## src/rtl/fft_frame_collector.sv

```systemverilog
// Serial-to-parallel collector for the 16-point FFT: gathers 16 complex samples into a
// shadow buffer (optionally bit-reversed slot order) and publishes whole frames with a strobe.

module fft_frame_slot #(
  parameter int WORD_SIZE = 16
) (
  input  logic                 clk,
  input  logic                 rst,
  input  logic                 wr,
  input  logic                 ld,
  input  logic                 sel,
  input  logic [WORD_SIZE-1:0] d_re,
  input  logic [WORD_SIZE-1:0] d_im,
  output logic [WORD_SIZE-1:0] q_re,
  output logic [WORD_SIZE-1:0] q_im
);
  logic [WORD_SIZE-1:0] sh_re, sh_im;

  // On the completing accept the incoming sample bypasses the shadow into the output.
  always_ff @(posedge clk) begin
    if (rst) begin
      sh_re <= '0;
      sh_im <= '0;
      q_re  <= '0;
      q_im  <= '0;
    end else begin
      if (wr) begin
        sh_re <= d_re;
        sh_im <= d_im;
      end
      if (ld) begin
        q_re <= sel ? d_re : sh_re;
        q_im <= sel ? d_im : sh_im;
      end
    end
  end
endmodule

module fft_frame_collector #(
  parameter int WORD_SIZE = 16,
  parameter int BITREV    = 1
) (
  input  logic                    clk,
  input  logic                    rst,
  input  logic                    in_valid,
  output logic                    in_ready,
  input  logic [WORD_SIZE-1:0]    in_re,
  input  logic [WORD_SIZE-1:0]    in_im,
  input  logic                    in_sof,
  output logic [16*WORD_SIZE-1:0] out_re,
  output logic [16*WORD_SIZE-1:0] out_im,
  output logic                    we,
  output logic [7:0]              frame_cnt,
  output logic                    sof_err
);
  localparam int SLOTS = 16;

  logic [3:0] wr_cnt;
  logic [3:0] slot;
  logic       acc;
  logic       cmpl;
  logic [1:0] strb_pipe;

  assign acc  = in_valid & in_ready;
  assign cmpl = acc & ~in_sof & (wr_cnt == 4'd15);
  assign we   = strb_pipe[1];

  always_comb begin
    slot = wr_cnt;
    if (BITREV != 0) slot = {wr_cnt[0], wr_cnt[1], wr_cnt[2], wr_cnt[3]};
    if (in_sof)      slot = 4'd0;
  end

  for (genvar i = 0; i < SLOTS; i++) begin : g_slot
    logic hit;
    assign hit = (slot == 4'(i));
    fft_frame_slot #(.WORD_SIZE(WORD_SIZE)) u_slot (
      .clk  (clk),
      .rst  (rst),
      .wr   (acc & hit),
      .ld   (cmpl),
      .sel  (hit),
      .d_re (in_re),
      .d_im (in_im),
      .q_re (out_re[i*WORD_SIZE +: WORD_SIZE]),
      .q_im (out_im[i*WORD_SIZE +: WORD_SIZE])
    );
  end

  // Strobe trails the bus load by one edge so the consumer sees settled data.
  always_ff @(posedge clk) begin
    if (rst) begin
      in_ready  <= 1'b0;
      wr_cnt    <= '0;
      frame_cnt <= '0;
      sof_err   <= 1'b0;
      strb_pipe <= '0;
    end else begin
      in_ready  <= 1'b1;
      strb_pipe <= {strb_pipe[0], cmpl};
      if (acc) begin
        if (in_sof) begin
          wr_cnt <= 4'd1;
          if (wr_cnt != 4'd0) sof_err <= 1'b1;
        end else begin
          wr_cnt <= wr_cnt + 4'd1;
        end
      end
      if (cmpl) frame_cnt <= frame_cnt + 8'd1;
    end
  end
endmodule

```

## config.mk

```make
export PLATFORM = ihp-sg13g2
export DESIGN_NAME = fft_frame_collector
export DESIGN_NICKNAME = d
export VERILOG_FILES = /design/src/rtl/fft_frame_collector.sv
export SDC_FILE = /design/constraint.sdc
export NUM_CORES = 2
export LEC_CHECK = 0
export BUFFER_PORTS_ARGS = -buffer_cell sg13g2_buf_2
export CAP_MARGIN = 30
export CORE_UTILIZATION = 61
export DETAILED_ROUTE_END_ITERATION = 8
export PLACE_DENSITY_LB_ADDON = 0.25
export SYNTH_ARGS = -nofsm -noshare
export SYNTH_HDL_FRONTEND = slang
export SYNTH_SLANG_ARGS = --single-unit
```

## constraint.sdc

```tcl
create_clock -name clk -period 3.11 [get_ports clk]
set_input_delay 0.622 -clock clk [delete_from_list [all_inputs] [get_ports clk]]
set_output_delay 0.622 -clock clk [all_outputs]
set_load 0.02 [all_outputs]
```

==> reports/qor.log <==
qor: floorplan.io_pins 559
qor: detailed_routing.wire_per_inst 31.4 µm
qor: worst_setup_path.crit_required 3.37 ns
qor: detailed_routing.topRoutingLayerUsed Metal5
qor: synthesis.postSynthRegisterBits 1008
qor: detailed_routing.routed_via_density 5.83
qor: synthesis.synth_area 0.0775 mm²
qor: synthesis.synth.top_cell.area_share 0.637
qor: clocking.clock_net_sink_count 1008
qor: pwr.netSwitchingPower 4.56 mW
qor: final_layout.fillers 4892
qor: synthesis.cell_taking_the_most_area_after_synthesis dfrbpq_1
qor: placement.finalWeightedCongestion 0.572
qor: detailed_routing.route.antenna.remaining_nets 0
qor: synthesis.synthesis.instances 4323
qor: clocking.h-tree-depth 5
qor: detailed_routing.dr.first_iter.drc_count 2977
qor: clocking.clk_transition_reported_paths 0.02 ns
qor: detailed_routing.metal3RoutedLength 87300 µm
qor: sta.fmax 475 MHz
qor: floorplan.die_y 391 µm
qor: final_layout.final_layout_size_suffix_gt1_frac 0.122
qor: sta.layout_skew 0.00960 ns
qor: sta.timing_worst_slew_pin_value 0.971 ns
qor: worst_setup_path.crit_path_max_fanout 8
qor: detailed_routing.total_wire_length_after_detailed_routing 195000 µm
qor: run.timing.max_cap.violations 0
qor: synthesis.post_synth.cell_area_avg 17.9 µm²
qor: worst_setup_path.crit_type reg -> reg
qor: clocking.cts_hold_buf 0
qor: clocking.numCtsBuffers 175
qor: synthesis.synthFlopType dfrbpq_1
qor: sta.setup_violations 0
qor: detailed_routing.detail_route.first_pass.iterations 5
qor: global_routing.grt_total_usage 0.160
qor: sta.max-slew-margin-rel 0.613
qor: final_layout.final_nets 6244
qor: sta.post-route-min-period 2.10 ns
qor: sta.final.period_utilization 0.677
qor: clocking.cts_resized 0
qor: synthesis.yosys.cell_count.top_type nand2_1
qor: global_routing.wire_length_of_the_first_global_routing_pass 281000 µm
qor: floorplan.tapcell_count 0
qor: sta.hold_fails_final_rpt 0
qor: placement.dp_hpwl 147000 µm
qor: clocking.tritoncts done
qor: sta.timing.hold.ws 0.285 ns
qor: detailed_routing.dr_total_vias 36175
qor: final_layout.syn_to_final_growth 26.1%
qor: detailed_routing.routed-wl-metal4 11100 µm
qor: floorplan.num_rows 93
qor: global_routing.antenna_found_initial 0
qor: hold_path.hp-class reg -> reg
qor: status.violations max-fanout violations
qor: synthesis.number_of_different_library_cells_in_the_post_synthesis_netlist 28
qor: pwr.sequentialPowerShare 0.577
qor: clocking.clockRootBuffer buf_16
qor: sta.report.final.slew_viol_count 0
qor: worst_setup_path.cp_data_arrival_time 2.37 ns
qor: sta.setup_tns_final 0 ns
qor: pwr.clockPowerShare 0.403
qor: worst_setup_path.worstSetupEndpointType register
qor: pwr.worst_ir_drop_vdd 15.4 mV
qor: pwr.sw_frac 0.149
qor: synthesis.synth.area.top_cells dfrbpq_1 64%, nand2_1 13%, a21oi_1 8.6%
qor: floorplan.dieWidth 391 µm
qor: placement.io_buffers 558
qor: sta.grt_setup_unrepaired false
qor: final_layout.antennaDiodeCount 0
qor: global_routing.maximum_number_of_pins_on_one_net_before_global_route_repair 17
qor: floorplan.start_util 0.620
qor: final_layout.instances_no_fill 6208
qor: floorplan.floorplan.die_area 0.153 mm²
qor: detailed_routing.route.layer.metal2.wl 96300 µm
qor: final_layout.finish.utilization 0.781
qor: clocking.cts_post_setup_buffers_inserted 0
qor: global_routing.number_of_global_route_vias_before_repair 34985
qor: pwr.cellPowerDensity 312 mW/mm²
qor: synthesis.synth_commonest_cells 1438 x nand2_1, 1008 x dfrbpq_1, 737 x a21oi_1
qor: synthesis.synth_sequential_area_ratio 0.637
qor: global_routing.grt_overflow_total 0
qor: placement.placed_cells 6031
qor: clocking.clk_latency_worst_skew_pair 0.41 ns
qor: status.outcome complete, but fails checks
qor: detailed_routing.remaining_drc_errors 0
qor: pwr.internal_power 26.0 mW
qor: clocking.cts.path.max_buffers 4
qor: floorplan.placeableCoreArea 0.125 mm²
qor: sta.fanout_violations 1
qor: pwr.comb_power_frac 0.019
qor: pwr.static-leakage-power 2370 nW
qor: worst_setup_path.setup.worst_path.start_class register
qor: synthesis.ys.warnings.count 1
## cell type report
| cell class | instances | area, µm² | area share |
|---|---|---|---|
| repair buffers | 1141 | 9410 | 0.0963 |
| multi-input cells | 2868 | 23500 | 0.241 |
| inverters | 6 | 32.7 | 0.000334 |
| flip-flops and latches | 1008 | 49400 | 0.505 |
| tie cells | 1008 | 7320 | 0.0749 |
| clock buffers | 177 | 8030 | 0.0822 |
## placed cells by master, fill, tap and decap left out, types with 34 or more instances in the layout
cell type  count
a21oi_1      737
buf_1        561
buf_16       177
buf_2        571
dfrbpq_1    1008
nand2_1     1438
nand2b_1      34
nand3_1      261
nor2_1        47
nor4_1        40
o21ai_1      261
tiehi       1008
## metal layers
metal / global-route usage / vias to the layer above
Metal1: - / 17876
Metal2: 0.390 / 16855
Metal3: 0.257 / 1406
Metal4: 0.00753 / 38
Metal5: 0.000311 / -
## cell families after synthesis
| group | count (synthesis) | share of synthesized area |
|---|---|---|
| AND/OR/NAND/NOR | 1859 | 0.185 |
| flip-flops | 1008 | 0.637 |
| AO/OA/AOI/OAI | 999 | 0.117 |
| buffers and inverters | 446 | 0.0588 |
| XOR/XNOR | 10 | 0.00187 |
| other | 1 | 0.0000937 |
## worst max-delay path, stage by stage, from the launching register on
cell and delay (ns):
dfrbpq_1 0.25, buf_1 0.18, nand3b_1 0.32, nor2_2 0.30, buf_8 0.18, buf_1 0.10, buf_1 0.18, buf_1 0.24
nand2_1 0.10, a21oi_1 0.10
## registers in the layout, summed over array words and instances (netlist names)
signal               cells
frame_cnt                8
g_slot.u_slot.q_im     256
g_slot.u_slot.q_re     256
g_slot.u_slot.sh_im    240
g_slot.u_slot.sh_re    240
in_ready                 1
sof_err                  1
strb_pipe                2
wr_cnt                   4
## power by group through the flow
stage | Clock (mW) | Combinational, mW | Sequential [mW]
floorplan | 0 | 0.337 | 17.7
global placement | 0 | 0.544 | 17.8
detailed placement | 0 | 0.549 | 17.8
CTS | 12.3 | 0.553 | 17.6
global route | 12.7 | 0.653 | 17.6
finish | 12.3 | 0.592 | 17.6
## through the flow
| stage | area, µm² | setup WS, ns | power [mW] |
|---|---|---|---|
| floorplan | 84800 | 1.55 | 18.1 |
| global placement | 89700 | 0.778 | 18.3 |
| detailed placement | 89700 | 0.686 | 18.3 |
| CTS | 97700 | 1.01 | 30.4 |
| global route | 97700 | 0.814 | 31.0 |
| finish | 97700 | 1.01 | 30.5 |
## worst paths after layout
check	slack [ns]	startpoint	cells after the start	to
setup reg to reg	1.01	wr_cnt[3]$_SDFFE_PP0P_	9	g_slot[15].u_slot.q_im[15]$_SDFFE_PP0P_
setup / recovery	1.01	wr_cnt[3]$_SDFFE_PP0P_	9	g_slot[15].u_slot.q_im[15]$_SDFFE_PP0P_
hold reg to reg	0.28	g_slot[3].u_slot.sh_re[9]$_SDFFE_PP0P_	2	g_slot[3].u_slot.sh_re[9]$_SDFFE_PP0P_
hold / removal	0.28	g_slot[3].u_slot.sh_re[9]$_SDFFE_PP0P_	2	g_slot[3].u_slot.sh_re[9]$_SDFFE_PP0P_
Note: power is estimated with default switching activity, not from simulation.
